$ cat config.mk
export PLATFORM = ihp-sg13g2
export DESIGN_NAME = core_s2_branch_resolver_flat
export DESIGN_NICKNAME = d
export VERILOG_FILES = /design/src/rtl/core_s2_branch_resolver_if.sv /design/src/rtl/core_s2_branch_resolver.sv /design/src/flat_wrapper.sv
export SDC_FILE = /design/constraint.sdc
export NUM_CORES = 1
export LEC_CHECK = 0
export BUFFER_PORTS_ARGS = -buffer_cell sg13g2_buf_2
export CAP_MARGIN = 40
export CORE_MARGIN = 22
export CORE_UTILIZATION = 35
export DETAILED_ROUTE_END_ITERATION = 12
export GPL_ROUTABILITY_DRIVEN = 0
export HOLD_SLACK_MARGIN = 0.03
export PLACE_DENSITY = 0.66
export SLEW_MARGIN = 20
export SYNTH_ARGS = -nofsm -noshare
export SYNTH_HDL_FRONTEND = slang
export SYNTH_SLANG_ARGS = --single-unit
$ cat constraint.sdc
create_clock -name clk -period 2.28 [get_ports clk]
set_clock_uncertainty 0.1 [all_clocks]
set_input_delay 0.228 -clock clk [delete_from_list [all_inputs] [get_ports clk]]
set_output_delay 0.228 -clock clk [all_outputs]
set_load 0.05 [all_outputs]
$ cat src/rtl/core_s2_branch_resolver_if.sv
// core_s2_branch_resolver_if: stage-2 branch inputs, fetch redirect handshake and stat outputs
interface core_s2_branch_resolver_if;
   logic        s2_valid;
   logic        s2_is_branch;
   logic        s2_is_jump;
   logic [31:0] s2_target;
   logic        cmp_result;
   logic        flush;
   logic        redirect_ready;
   logic        redirect_valid;
   logic [31:0] redirect_pc;
   logic        s2_stall;
   logic        kill_younger;
   logic        misaligned;
   logic [31:0] stat_resolved;
   logic [31:0] stat_taken;
   modport master (
      output s2_valid, s2_is_branch, s2_is_jump, s2_target, cmp_result, flush, redirect_ready,
      input  redirect_valid, redirect_pc, s2_stall, kill_younger, misaligned, stat_resolved, stat_taken
   );
   modport slave (
      input  s2_valid, s2_is_branch, s2_is_jump, s2_target, cmp_result, flush, redirect_ready,
      output redirect_valid, redirect_pc, s2_stall, kill_younger, misaligned, stat_resolved, stat_taken
   );
endinterface

$ cat src/rtl/core_s2_branch_resolver.sv
// core_s2_branch_resolver: stage-2 taken branch/jump -> fetch redirect; LETC_BRANCH_STATS_EN adds counters
module core_s2_branch_resolver (
   input logic clk,
   input logic rst_n,
   core_s2_branch_resolver_if.slave bus
);
   typedef enum logic {IDLE, PENDING} state_t;
   state_t      state;
   logic        kill_q, mis_q, taken, aligned, hs;
   logic [31:0] pc_q;
   assign bus.s2_stall       = state == PENDING;
   assign taken              = bus.s2_valid & ~bus.s2_stall & ~bus.flush &
                               (bus.s2_is_jump | (bus.s2_is_branch & bus.cmp_result));
   assign aligned            = bus.s2_target[1:0] == 2'b00;
   assign bus.redirect_valid = bus.s2_stall & ~bus.flush;
   assign bus.redirect_pc    = pc_q;
   assign hs                 = bus.redirect_valid & bus.redirect_ready;
   assign bus.kill_younger   = kill_q & ~bus.flush;
   assign bus.misaligned     = mis_q & ~bus.flush;
   always_ff @(posedge clk) begin
      if (!rst_n) begin
         state  <= IDLE;
         pc_q   <= '0;
         kill_q <= 1'b0;
         mis_q  <= 1'b0;
      end else begin
         kill_q <= taken & aligned;
         mis_q  <= taken & ~aligned;
         if (taken & aligned) pc_q <= bus.s2_target;
         state  <= (state == IDLE) ? ((taken & aligned) ? PENDING : IDLE)
                                   : ((bus.flush | hs) ? IDLE : PENDING);
      end
   end
`ifdef LETC_BRANCH_STATS_EN
   logic        acc;
   logic [31:0] res_q, tak_q;
   assign acc = bus.s2_valid & ~bus.s2_stall & ~bus.flush & (bus.s2_is_branch | bus.s2_is_jump);
   always_ff @(posedge clk) begin
      if (!rst_n) begin
         res_q <= '0;
         tak_q <= '0;
      end else begin
         res_q <= res_q + 32'(acc);
         tak_q <= tak_q + 32'(hs);
      end
   end
   assign bus.stat_resolved = res_q;
   assign bus.stat_taken    = tak_q;
`else
   assign bus.stat_resolved = '0;
   assign bus.stat_taken    = '0;
`endif
endmodule

$ cat src/flat_wrapper.sv
// flat-port wrapper written by rule: the top's interface ports become plain ports
module core_s2_branch_resolver_flat 
  (clk, rst_n, bus_s2_valid, bus_s2_is_branch, bus_s2_is_jump, bus_s2_target, bus_cmp_result, bus_flush, bus_redirect_ready, bus_redirect_valid, bus_redirect_pc, bus_s2_stall, bus_kill_younger, bus_misaligned, bus_stat_resolved, bus_stat_taken);
  core_s2_branch_resolver_if bus_i ();
  input logic clk;
  input logic rst_n;
  input wire logic [$bits(bus_i.s2_valid)-1:0] bus_s2_valid;
  input wire logic [$bits(bus_i.s2_is_branch)-1:0] bus_s2_is_branch;
  input wire logic [$bits(bus_i.s2_is_jump)-1:0] bus_s2_is_jump;
  input wire logic [$bits(bus_i.s2_target)-1:0] bus_s2_target;
  input wire logic [$bits(bus_i.cmp_result)-1:0] bus_cmp_result;
  input wire logic [$bits(bus_i.flush)-1:0] bus_flush;
  input wire logic [$bits(bus_i.redirect_ready)-1:0] bus_redirect_ready;
  output wire logic [$bits(bus_i.redirect_valid)-1:0] bus_redirect_valid;
  output wire logic [$bits(bus_i.redirect_pc)-1:0] bus_redirect_pc;
  output wire logic [$bits(bus_i.s2_stall)-1:0] bus_s2_stall;
  output wire logic [$bits(bus_i.kill_younger)-1:0] bus_kill_younger;
  output wire logic [$bits(bus_i.misaligned)-1:0] bus_misaligned;
  output wire logic [$bits(bus_i.stat_resolved)-1:0] bus_stat_resolved;
  output wire logic [$bits(bus_i.stat_taken)-1:0] bus_stat_taken;
  assign bus_i.s2_valid = bus_s2_valid;
  assign bus_i.s2_is_branch = bus_s2_is_branch;
  assign bus_i.s2_is_jump = bus_s2_is_jump;
  assign bus_i.s2_target = bus_s2_target;
  assign bus_i.cmp_result = bus_cmp_result;
  assign bus_i.flush = bus_flush;
  assign bus_i.redirect_ready = bus_redirect_ready;
  assign bus_redirect_valid = bus_i.redirect_valid;
  assign bus_redirect_pc = bus_i.redirect_pc;
  assign bus_s2_stall = bus_i.s2_stall;
  assign bus_kill_younger = bus_i.kill_younger;
  assign bus_misaligned = bus_i.misaligned;
  assign bus_stat_resolved = bus_i.stat_resolved;
  assign bus_stat_taken = bus_i.stat_taken;
  core_s2_branch_resolver u_core (.clk(clk), .rst_n(rst_n), .bus(bus_i));
endmodule
After elaboration in Yosys (flattened, before gate mapping)
Index checks and enable logic that the tools add are counted.
- mux-type cells: 3
- bitwise logic cells: 15
- reductions and logical operators: 1
- operators by type and width (kind ; number):
    $and A1 B1 Y1 ; 10
    $mux W1 ; 3
    $not A1 Y1 ; 3
    $logic_not A2 Y1 ; 1
    $or A1 B1 Y1 ; 2
- flip-flop bits (word level): 35
- bits of input ports: 40
- output and inout port bits: 100
- logic and storage cells: 23

Logic depth before layout (Yosys ltp)
Gate-level depths: netlist of the first run.
- depth in word-level cells: 7
- depth in mapped cells: 5
- gate-level depth less buffers: 3

Worst setup path before layout of the first run
No wires, ideal clock.
- path type: register to register
- start: reg u_core.state (netlist: u_core.bus.s2_stall)
- end: reg u_core.state (netlist: u_core.bus.s2_stall)
- setup time: 124 ps
- arrival: 952 ps
- data required time: 2056 ps
- path slack: 1104 ps
- cell stages (with the launch flop): 4
- buffers on the path: 0
- cells stage by stage: dfrbpq_1 > nor2b_1 > nand2b_1 > a21oi_1
- elaborated cells between the ends (all ways): 11
- those cells by class: 3 x mux; 8 x bitwise
- RTL lines (item ; RTL line ; source):
    from (decl) ; core_s2_branch_resolver.sv:8 ; state_t state;
    from (signal assigned) ; core_s2_branch_resolver.sv:30 ; state <= (state == IDLE) ? ((taken & aligned) ? PENDING : IDLE)
    $and A1 B1 Y1 ; core_s2_branch_resolver.sv:15 ; assign bus.redirect_valid = bus.s2_stall & ~bus.flush;
    net bus_redirect_valid ; flat_wrapper.sv:14 ; output wire logic [$bits(bus_i.redirect_valid)-1:0] bus_redirect_valid;
    $and A1 B1 Y1 ; core_s2_branch_resolver.sv:17 ; assign hs = bus.redirect_valid & bus.redirect_ready;
    $or A1 B1 Y1 ; core_s2_branch_resolver.sv:31 ; : ((bus.flush | hs) ? IDLE : PENDING);
    $mux W1 ; core_s2_branch_resolver.sv:31 ;
    $mux W1 ; core_s2_branch_resolver.sv:30 ;
The timed path passes the listed nets, and every way through them passes these cells.
A chain may end at the register's enable or synchronous reset.

Worst setup path in the final report of the first run
- start: in bus_s2_target[1]
- end: reg u_core.pc_q[23] (netlist: u_core.bus.redirect_pc[23])
- longest elaborated chain between the ends: 2
- RTL lines (item ; RTL line ; source):
    from (decl) ; flat_wrapper.sv:10 ; input wire logic [$bits(bus_i.s2_target)-1:0] bus_s2_target;
    $logic_not A2 Y1 ; core_s2_branch_resolver.sv:14 ; assign aligned = bus.s2_target[1:0] == 2'b00;
    $and A1 B1 Y1 ; core_s2_branch_resolver.sv:29 ; if (taken & aligned) pc_q <= bus.s2_target;
    to (signal assigned) ; core_s2_branch_resolver.sv:29 ;
    to (decl) ; core_s2_branch_resolver.sv:10 ; logic [31:0] pc_q;
Every way passes these cells.

==> summary.md, run 1 <==
| Metric | Value |
|---|---|
| Slack of the critical path | 0.6452 ns |
| IO buf count | 75 |
| Actual slew at the worst max-slew pin | between 0.2 and 0.25 ns |
| Chip width | 146.3 um |
| Top routing layer used | Metal4 |
| Post-route cell area | 4652 um2 |
| Core area | roughly 10000 um2 |
| Clock latency on the worst-skew pair | about 0.22 ns |
| Num tapcells | 0 |
| Final net count | around 380 |
| Initial core utilization | a little over a third |
| Total track usage | under 10% |
| Internal | just over 1 mW |
| RSZ-0062 raised after global routing | false |
| Metal2 wire length | between 5000 and 6000 um |
| Yosys top cell area share | 46.83% |
| Pin count of the biggest net entering global routing | 9 |
| Post-CTS setup buffer count | 0 |
| Yosys warns | 1 |
| Hold Path Cell Cnt | 3 |
| Initial antenna violation count | 0 |
| R2R cell count | 5 |
| CP Launch Type | input pin |
| Switching fraction of total power | a little under a quarter |
| #FFs+latches synth | 35 |
| Max-fanout violation count | 0 |
| TritonCTS clock tree | built |
| First-pass GRT wire length | ~12000 um |
| Dpl ws | 0.7781 ns |
| Final TNS setup | 0 ns |
| Largest family of logic cells by synthesized area | buffers and inverters |
| HPWL after DPL | a little over 7000 um |
| Core Util, Final | 46.52% |
| Pwr Total | approximately 1.3 mW |
| Drt total wl | about 8500 um |
| Top cells by count, synth | buf_1 (69), and2_1 (60), dfrbpq_1 (35), mux2_1 (30) |
| Power Dens Cells | slightly below 300 nW/um2 |
| Hold Path Class | in2reg |
| Critical Path RT | around 2.3 ns |
| Critical path endpoint category | register |
| Post-synthesis xor/xnor area fraction | 0% |
| Drt pass-1 iters | 4 |
| Maximum fanout along the worst path | 8 |
| Routed wl Metal4 | approximately 44 um |
| Synth area leaders | dfrbpq_1 (47%), and2_1 (15%), mux2_1 (15%), buf_1 (14%), buf_16 (3.7%) |
| Setup violations, final | 0 |
| Final ANT Viol Nets | 0 |
| Register area share after synthesis | a little under half |
| Share of layout cells above drive strength 1 | around a quarter |
| Final Hold Fails | 0 |
| DRC Markers | 0 |
| Total I/O pin count | 140 |
| Cts bufs inserted | 9 |
| Root Driver | buf_4 |
| # fillers | ~630 |
| CTS clock-pin slew for the worst setup and hold paths | ~0.040 ns |
| Synth Area per Inst | approximately 17 um2 |
| Die area | approximately 21000 um2 |
| Max Root-Sink Buffers | 2 |
| Outcome | complete, no violations |
| Clk sink count | 35 |
| Max-capacitance violation count | 0 |
| Max Transition Viols Final | 0 |
| H-tree Lvls | 3 |
| Netlist cell types | 20 |
| Initial DRC Count | 52 |
| Rows | 26 |
| Sequential share of power | 62.6% |
| Final min period | roughly 1.6 ns |
| ANT cells | 0 |
| WP data arrival | 1.64 ns |
| Area Overhead vs Synth | 27.06% |
| Largest vdd supply drop | 4.468 mV |
| Vias per cell | 4.058 |
| Rel. slew slack | between 90 and 100% |
| Wire per inst | 24.68 um |
| Vias in the first global route | approximately 1.6k |
| Post-synthesis compound-gate area fraction | 0.6442% |
| WS Path Type | in2reg |
| Final Non-Filler Cells | approximately 340 |
| Synth area leader | dfrbpq_1 |
| Via count | about 1.4k |
| Part of the cycle the worst path needs | 71.70% |
| Simple-Gate Fraction of Synth Area | 18.58% |
| Synthesized area | approximately 3700 um2 |
| DR WL Metal3 | ~3400 um |
| Top_reg_cell synth | dfrbpq_1 |
| Leakage | 352.8 nW |
| Top-count cell post-synth | buf_1 |
| Comb pwr share | around 15% |
| Fmax | between 0.6 and 0.7 GHz |
| Fin Hold WS | between 0.09 and 0.1 ns |
| Clock share of power | ~23% |
| P_sw | roughly 310 uW |
| Placed Area | 4462 um2 |
| Proportion of synthesized area in mux cells | between 10% and 20% |
| Die Ht | roughly 150 um |
| Placed cells | 328 |
| Overflow after GRT | 0 |
| Synthesized instance count | between 200 and 250 |
==> logic make-up after synthesis <==
| group | count (synthesis) |
|---|---|
| other cells | 2 |
| simple gates | 73 |
| buf+inv | 76 |
| mux | 30 |
| compound gates | 2 |
| flops | 35 |
==> layout make-up <==
cell class,count,area [um2],share of cell area (%)
clock inverters,5,27.22,0.5850
flip-flops and latches,35,1715,36.86
repair buffers,90,807.4,17.36
tie cells,99,718.5,15.44
inverters,1,5.443,0.1170
clock buffers,9,130.6,2.808
multi-input cells,105,1248,26.83
==> path summary, 6_finish.rpt <==
path | to | slack (ns) | from
worst max-delay path | u_core.bus.redirect_pc[23] | 0.65 | bus_s2_target[1]
worst min register to register | u_core.bus.redirect_pc[0] | 0.18 | u_core.bus.redirect_pc[0]
worst max register to register | u_core.bus.redirect_pc[23] | 0.91 | u_core.bus.s2_stall
worst min-delay path | u_core.mis_q | 0.09 | bus_s2_valid
==> state kept, by name (all words and copies together), names as in the netlist <==
register	flops
u_core.bus.redirect_pc	32
u_core.bus.s2_stall	1
u_core.mis_q	1
u_core.kill_q	1
==> layer usage <==
| layer | vias up | track usage [%] |
|---|---|---|
| Metal1 | 802 | - |
| Metal2 | 584 | 14.66 |
| Metal3 | 10 | 7.797 |
| Metal4 | 0 | 0 |
| Metal5 | - | 0 |
==> placed cells by master, fill, tap and decap left out, drive strengths merged, types with 2 or more instances in the layout <==
cell / n
and2: 60
and3: 2
buf: 97
dfrbpq: 35
dlygate4sd3: 2
inv: 6
mux2: 30
nand4: 2
nor2: 3
nor2b: 3
tiehi: 35
tielo: 64
==> power by group through the flow <==
| stage | registers, mW | logic [mW] | clock network, mW |
|---|---|---|---|
| 2_1_floorplan | 0.866 | 0.169 | 0 |
| 3_3_place_gp | 0.853 | 0.190 | 0 |
| 3_5_place_dp | 0.853 | 0.192 | 0 |
| 4_1_cts | 0.842 | 0.192 | 0.319 |
| 5_1_grt | 0.842 | 0.214 | 0.348 |
| 6_report | 0.843 | 0.200 | 0.303 |
==> timing repair <==
action / CTS / global route
gates resized for setup: 0 / 0
hold buffers: 0 / 2
endpoints found under the hold margin: 0 / 1
==> critical path, cell delays in order <==
cell and delay, ns:
dlygate4sd3_1 0.36, buf_2 0.09, nor2_2 0.08, and4_1 0.27
buf_1 0.18, buf_1 0.23, mux2_1 0.21
(Power assumes the default switching activity.)
==> run 2, diff against run 1 <==
==> constraint.sdc (replaced) <==
create_clock -name clk -period 1.65 [get_ports clk]
set_clock_uncertainty 0.1 [all_clocks]
set_input_delay 0.165 -clock clk [delete_from_list [all_inputs] [get_ports clk]]
set_output_delay 0.165 -clock clk [all_outputs]
set_load 0.05 [all_outputs]
==> run 2 against run 1 <==
Against the previous run: sequential cell count stayed put; critical path type unchanged; setup slack worse by 0.44 ns; largest power group unchanged; combinational power up 40%; sequential power grew 39%; core utilization increased by 0.76 points; final cell count is 2.3% higher.
==> summary.md, run 2 (synthesized netlist as in run 1, its figures left out) <==
| Metric | Value |
|---|---|
| Core area | 10000 um2 (unchanged) |
| Final Hold Fails | 0 (unchanged) |
| Min-Delay Endpoint | u_core.mis_q |
| Clock latency on the worst-skew pair | 0.22 ns (about the same) |
| Final min period | ~1.4 ns |
| Reg2Reg Launch Point | u_core.bus.s2_stall |
| P_sw | 421.4 uW (+36%) |
| Overflow after GRT | 0 (unchanged) |
| TritonCTS clock tree | built |
| Power Dens Cells | 392.7 nW/um2 (+36%) |
| Setup violations, final | 0 (unchanged) |
| WP buf/inv | 3 (-1) |
| CP cell instances | dlygate4sd3_1 > buf_2 > nor2_2 > and4_1 > buf_1 > mux2_1 |
| Wire per inst | 23.93 um (-3.0%) |
| Metal2 wire length | 4926 um (-1.6%) |
| Rows | 26 (unchanged) |
| Commonest non-fill, non-tap cells in the layout | buf_2 (75), tielo (64), and2_1 (60) |
| Initial DRC Count | 34 (-35%) |
| HPWL after DPL | 7109 um (-1.8%) |
| Largest vdd supply drop | 3.664 mV (-18%) |
| Critical path's slowest cell | dlygate4sd3_1 |
| Routed wl Metal4 | 24 um (-45%) |
| DR WL Metal3 | 3473 um (+1.0%) |
| Critical path endpoint category | register |
| Post-CTS setup buffer count | 0 (unchanged) |
| Max-fanout violation count | 0 (unchanged) |
| Vias in the first global route | 1641 (+3.3%) |
| Max FFs per register | 32 (unchanged) |
| RSZ-0062 raised after global routing | false |
| Max Root-Sink Buffers | 2 (unchanged) |
| Root Driver | buf_4 |
| Dpl ws | 0.2974 ns (-0.4807 ns) |
| Pin count of the biggest net entering global routing | 9 (unchanged) |
| Drt pass-1 iters | 4 (unchanged) |
| Clk sink count | 35 (unchanged) |
| Min-delay src | bus_s2_target[0] |
| IO buf count | 75 (unchanged) |
| Total track usage | 5.490% (+0.089 points) |
| Internal | 1.435 mW (+39%) |
| Die area | 21400 um2 (unchanged) |
| Area Overhead vs Synth | 29.14% |
| Slack of the critical path | 0.2011 ns (-0.4441 ns) |
| DRC Markers | 0 (unchanged) |
| Crit path from | bus_s2_target[1] |
| WP data arrival | 1.45 ns (-0.19 ns) |
| Hold Path Cell Cnt | 3 (unchanged) |
| Flop-to-flop setup slack | 0.38 ns (-0.53 ns) |
| Total I/O pin count | 140 (unchanged) |
| Via count | 1392 (-0.29%) |
| Maximum fanout along the worst path | 8 (unchanged) |
| Chip width | 146.3 um (unchanged) |
| Leakage | 348.8 nW (-1.2%) |
| Clock share of power | 22.1% (-0.4 points) |
| WS Path Type | in2reg |
| Sequential share of power | 62.7% (about the same) |
| H-tree Lvls | 3 (unchanged) |
| First-pass GRT wire length | 12170 um (+2.2%) |
| Fmax | slightly below 0.7 GHz |
| Slowest stage delay, CP | 0.36 ns (about the same) |
| Actual slew at the worst max-slew pin | 0.2317 ns (-0.004890 ns) |
| Hold Path Class | in2reg |
| Final net count | 389 (+2.1%) |
| ANT cells | 0 (unchanged) |
| Max-capacitance violation count | 0 (unchanged) |
| Initial core utilization | 36.61% (unchanged) |
| Num tapcells | 0 (unchanged) |
| Rel. slew slack | 90.76% (+0.20 points) |
| R2R Path End | u_core.bus.redirect_pc[20] |
| Max Transition Viols Final | 0 (unchanged) |
| Outcome | complete, no violations |
| Comb pwr share | 15.1% (+0.2 points) |
| Final ANT Viol Nets | 0 (unchanged) |
| Final TNS setup | 0 ns (unchanged) |
| R2R cell count | 4 (-1) |
| Share of layout cells above drive strength 1 | 24.72% (-0.57 points) |
| Initial antenna violation count | 0 (unchanged) |
| Register area | 1715 um2 (unchanged) |
| Die Ht | 146.3 um (unchanged) |
| Cts bufs inserted | 9 (unchanged) |
| CTS clock-pin slew for the worst setup and hold paths | 0.04 ns (about the same) |
| # fillers | 616 (-1.9%) |
| CP Launch Type | input pin |
| Most common cell after layout, fill and taps aside | buf_2 |
| Critical Path RT | 1.66 ns (-0.63 ns) |
| Vias per cell | 3.955 (-2.6%) |
| Part of the cycle the worst path needs | 87.81% |
| Drt total wl | 8424 um (-0.79%) |
| Delay-heaviest family, CP | buffers and inverters |
| Switching fraction of total power | 22.69% (-0.35 points) |
| Multi-input gate area | 1248 um2 (unchanged) |
-- run 2: how the worst max path moves through the flow --
stage / cells after the start / slack [ns] / end
4_1_cts: 6 / 0.18 / u_core.bus.redirect_pc[20]
3_5_place_dp: 5 / 0.30 / u_core.bus.redirect_pc[20]
3_3_place_gp: 5 / 0.33 / u_core.bus.redirect_pc[23]
2_1_floorplan: 3 / 0.47 / u_core.bus.s2_stall
5_1_grt: 6 / 0.12 / u_core.bus.redirect_pc[20]
6_report: 6 / 0.20 / u_core.bus.redirect_pc[20]
-- run 2: routing by layer --
layer	up-vias	part of all wire, %	track usage (%)
Metal5	-	0	0
Metal4	0	0.28	0
Metal3	6	41	8.075
Metal2	563	58	14.71
Metal1	823	-	-
-- run 2: per-stage QoR --
stage / util (%) / cell area [um2] / power [mW] / std cells / hold slack (ns)
after CTS: 47.28 / 4728 / 1.867 / 352 / 0.03820
after floorplan: - / 4365 / 1.430 / 315 / 0.1229
final: 47.28 / 4728 / 1.857 / 352 / 0.05480
after global routing: 47.28 / 4728 / 1.931 / 352 / 0.05070
after global placement: 45.05 / 4505 / 1.444 / 334 / 0.1694
after detailed placement: 45.05 / 4505 / 1.446 / 334 / 0.1710
-- run 2: final cells by class --
class                           count  area share [%]
Clock buffer                        9           2.763
Timing Repair Buffer               98           18.69
Multi-Input combinational cell    105           26.40
Inverter                            1          0.1151
Clock inverter                      5          0.5756
Tie cell                           99           15.20
Sequential cell                    35           36.26
-- run 2: worst register-to-register path, stage delays in order, from the launching register on --
cell      delay [ns]
dfrbpq_1        0.20
nor2_2          0.08
and4_1          0.30
buf_1           0.26
mux2_1          0.21
-- run 2: power by group through the flow --
stage          Clock [mW]  Combinational, mW  Sequential (mW)
2_1_floorplan           0              0.233             1.20
3_3_place_gp            0              0.266             1.18
3_5_place_dp            0              0.267             1.18
4_1_cts             0.430              0.272             1.16
5_1_grt             0.466              0.301             1.16
6_report            0.411              0.281             1.17
-- run 2: timing repair --
| item | 4_1_cts | 5_1_grt |
|---|---|---|
| setup endpoints to repair | 0 | 0 |
| resized for setup | 0 | 0 |
| hold endpoints to repair | 3 | 0 |
| hold buffers | 4 | 0 |
==> run 3, diff against run 2 <==
--- a/config.mk
+++ b/config.mk
@@ -5,6 +5,7 @@
 export SDC_FILE = /design/constraint.sdc
 export NUM_CORES = 1
 export LEC_CHECK = 0
+export ABC_AREA = 1
 export BUFFER_PORTS_ARGS = -buffer_cell sg13g2_buf_2
 export CAP_MARGIN = 40
 export CORE_MARGIN = 22
@@ -12,8 +13,8 @@
 export DETAILED_ROUTE_END_ITERATION = 12
 export GPL_ROUTABILITY_DRIVEN = 0
 export HOLD_SLACK_MARGIN = 0.03
-export PLACE_DENSITY = 0.66
 export SLEW_MARGIN = 20
 export SYNTH_ARGS = -nofsm -noshare
 export SYNTH_HDL_FRONTEND = slang
 export SYNTH_SLANG_ARGS = --single-unit
+export TNS_END_PERCENT = 10
==> run 3 against run 2 <==
Against the previous run: combinational power increased by 16%; total power increased by 3.7%; global-route usage increased by 0.49 points; critical path type is now reg2reg; highest routed layer unchanged.
==> summary.md, run 3 <==
| Metric | Value |
|---|---|
| Synth Area per Inst | 12.16 um2 (-28%) |
| Num tapcells | 0 (unchanged) |
| Netlist cell types | 15 (-25%) |
| Switching fraction of total power | 24.92% (+2.2 points) |
| Max Root-Sink Buffers | 2 (unchanged) |
| Vias in the first global route | 2090 (+27%) |
| Rows | 27 (+3.8%) |
| ANT cells | 0 (unchanged) |
| Critical Path RT | 1.66 ns (about the same) |
| WS Path Type | reg2reg |
| Yosys top cell area share | 44.64% (-2.2 points) |
| Internal | 1.445 mW (+0.68%) |
| Part of the cycle the worst path needs | 80.34% (-7.5 points) |
| Reg2Reg Launch Point | u_core.bus.s2_stall |
| Drt pass-1 iters | 4 (unchanged) |
| Max-capacitance violation count | 0 (unchanged) |
| TritonCTS clock tree | built |
| Yosys warns | 1 (unchanged) |
| Max FFs per register | 32 (unchanged) |
| IO buf count | 75 (unchanged) |
| Core area | 10680 um2 (+6.8%) |
| Vias per cell | 4.189 (+5.9%) |
| Power Dens Cells | 383.6 nW/um2 (-2.3%) |
| Register area share after synthesis | 44.64% (-2.2 points) |
| R2R cell count | 7 (+3) |
| Leakage | 364.1 nW (+4.4%) |
| Dpl ws | 0.2384 ns (-0.05899 ns) |
| Max Transition Viols Final | 0 (unchanged) |
| Initial core utilization | 35.97% (-0.64 points) |
| Final TNS setup | 0 ns (unchanged) |
| Setup violations, final | 0 (unchanged) |
| Post_cts resized | 0 (unchanged) |
| DRC Markers | 0 (unchanged) |
| Initial antenna violation count | 0 (unchanged) |
| Comb pwr share | 16.9% (+1.8 points) |
| Synthesized area | 3841 um2 (+4.9%) |
| Hold Path Cell Cnt | 4 (+1) |
| Initial DRC Count | 55 (+62%) |
| Total track usage | 5.979% (+0.49 points) |
| Synth area leaders | dfrbpq_1 (45%), buf_1 (15%), nand2_1 (12%), inv_1 (8.9%), nand4_1 (8.5%) |
| Drt total wl | 9592 um (+14%) |
| Slowest stage delay, CP | 0.21 ns (-0.15 ns) |
| Synthesized instance count | 316 (+45%) |
| Critical path endpoint category | register |
| Min-Delay Endpoint | u_core.mis_q |
| Flop-to-flop setup slack | 0.32 ns (-0.06 ns) |
| H-tree Lvls | 3 (unchanged) |
| Rel. slew slack | 91.51% (+0.75 points) |
| Final min period | 1.326 ns (-0.1232 ns) |
| Clock latency on the worst-skew pair | 0.22 ns (about the same) |
| Clk sink count | 35 (unchanged) |
| Final ANT Viol Nets | 0 (unchanged) |
| Slack of the critical path | 0.3243 ns (+0.1232 ns) |
| #FFs+latches synth | 35 (unchanged) |
| Min-delay src | bus_flush |
| Root Driver | buf_4 |
| Top_reg_cell synth | dfrbpq_1 |
| Die area | 22130 um2 (+3.4%) |
| Top cells by count, synth | buf_1 (78), inv_1 (63), nand2_1 (62), dfrbpq_1 (35), nor2b_1 (33) |
| Area Overhead vs Synth | 30.66% |
| Hold Path Class | in2reg |
| RSZ-0062 raised after global routing | false |
| Maximum fanout along the worst path | 8 (unchanged) |
| Pin count of the biggest net entering global routing | 9 (unchanged) |
| HPWL after DPL | 8098 um (+14%) |
| Commonest non-fill, non-tap cells in the layout | buf_2 (75), inv_1 (68), tielo (64) |
| Sequential share of power | 61.1% (-1.6 points) |
| First-pass GRT wire length | 13850 um (+14%) |
| Share of layout cells above drive strength 1 | 19.15% (-5.6 points) |
| Final net count | 486 (+25%) |
| Outcome | complete, no violations |
| Fmax | 0.7543 GHz (+9.3%) |
| Via count | 1881 (+35%) |
| Overflow after GRT | 0 (unchanged) |
| Clock share of power | 22.0% (about the same) |
| Chip width | 148.8 um (+1.7%) |
| CP cell instances | nor3_2 > nand3_1 > buf_1 > buf_1 > nand2_1 > nand2_1 > nor2b_1 |
| Most common cell after layout, fill and taps aside | buf_2 |
| Largest vdd supply drop | 3.528 mV (-3.7%) |
| P_sw | 479.7 uW (+14%) |
| Final Non-Filler Cells | 449 (+28%) |
| Placed cells | 433 (+30%) |
| Max-fanout violation count | 0 (unchanged) |
| CP Launch Type | register |
| Synth area leader | dfrbpq_1 |
| Post-CTS setup buffer count | 0 (unchanged) |
| Final Hold Fails | 0 (unchanged) |
| R2R Path End | u_core.bus.redirect_pc[26] |
| Wire per inst | 21.36 um (-11%) |
| Critical path's slowest cell | nand3_1 |
| Die Ht | 148.8 um (+1.7%) |
| WP data arrival | 1.33 ns (-0.12 ns) |
| Top-count cell post-synth | buf_1 |
| CTS clock-pin slew for the worst setup and hold paths | 0.04 ns (about the same) |
| Actual slew at the worst max-slew pin | 0.2128 ns (-0.01889 ns) |
| Cts bufs inserted | 9 (unchanged) |
| Total I/O pin count | 140 (unchanged) |
run 3: cell count changes after synthesis, sizes merged:
cell   delta
nor2b    +30
nand2    +62
and4      -1
a21o      -1
buf       +6
nand3     +2
nand4    +28
and2     -60
mux2     -30
inv      +62
run 3: power groups by stage:
stage / combinational [mW] / clock [mW] / sequential, mW
after floorplan: 0.240 / 0 / 1.22
after global placement: 0.311 / 0 / 1.19
after detailed placement: 0.312 / 0 / 1.19
after CTS: 0.314 / 0.437 / 1.18
after global routing: 0.349 / 0.472 / 1.18
final: 0.325 / 0.423 / 1.18
run 3: kinds of logic after synthesis:
logic type,after synthesis,synth area share (%)
buffers and inverters,144,24.37
AND/OR/NAND/NOR,134,30.37
flip-flops,35,44.64
other,2,0.3779
AO/OA/AOI/OAI,1,0.2362
run 3: how the worst max path moves through the flow:
| stage | startpoint | endpoint | cells past startpoint |
|---|---|---|---|
| finish | u_core.bus.s2_stall | u_core.bus.redirect_pc[26] | 7 |
| global placement | bus_flush | u_core.bus.redirect_pc[25] | 8 |
| global route | u_core.bus.s2_stall | u_core.bus.redirect_pc[17] | 7 |
| detailed placement | bus_flush | u_core.bus.redirect_pc[26] | 8 |
| floorplan | u_core.bus.s2_stall | u_core.bus.s2_stall | 3 |
| CTS | u_core.bus.s2_stall | u_core.bus.redirect_pc[26] | 7 |
run 3: through the flow:
step	instance area, um2	util [%]	hold slack, ns	total power [mW]
after detailed placement	4828	45.21	0.1756	1.503
after floorplan	4545	-	0.2007	1.462
after CTS	5002	46.84	0.03271	1.928
final	5019	46.99	0.09100	1.925
after global placement	4828	45.21	0.1738	1.502
after global routing	5019	46.99	0.08568	1.998
run 3: layout make-up:
| class | instances | area (um2) |
|---|---|---|
| repair buffers | 103 | 909.0 |
| tie cells | 99 | 718.5 |
| flip-flops and latches | 35 | 1715 |
| multi-input cells | 135 | 1176 |
| clock buffers | 9 | 130.6 |
| inverters | 63 | 342.9 |
| clock inverters | 5 | 27.22 |
| fillers | 703 | 5661 |
run 3: critical path, delay by kind of cell, from the launching register on:
family	cells	cell delay, ns
simple gates	5	0.55
buf+inv	2	0.36
flops	1	0.20
run 3: timing repair:
| action | CTS | global route |
|---|---|---|
| endpoints found under the hold margin | 3 | 1 |
| setup endpoints to repair | 0 | 0 |
| hold buffers | 1 | 1 |
run 3: layer usage:
layer	global-route usage, %	wire, um
Metal4	0	216
Metal5	0	0
Metal2	13.91	4670
Metal3	10.40	4705
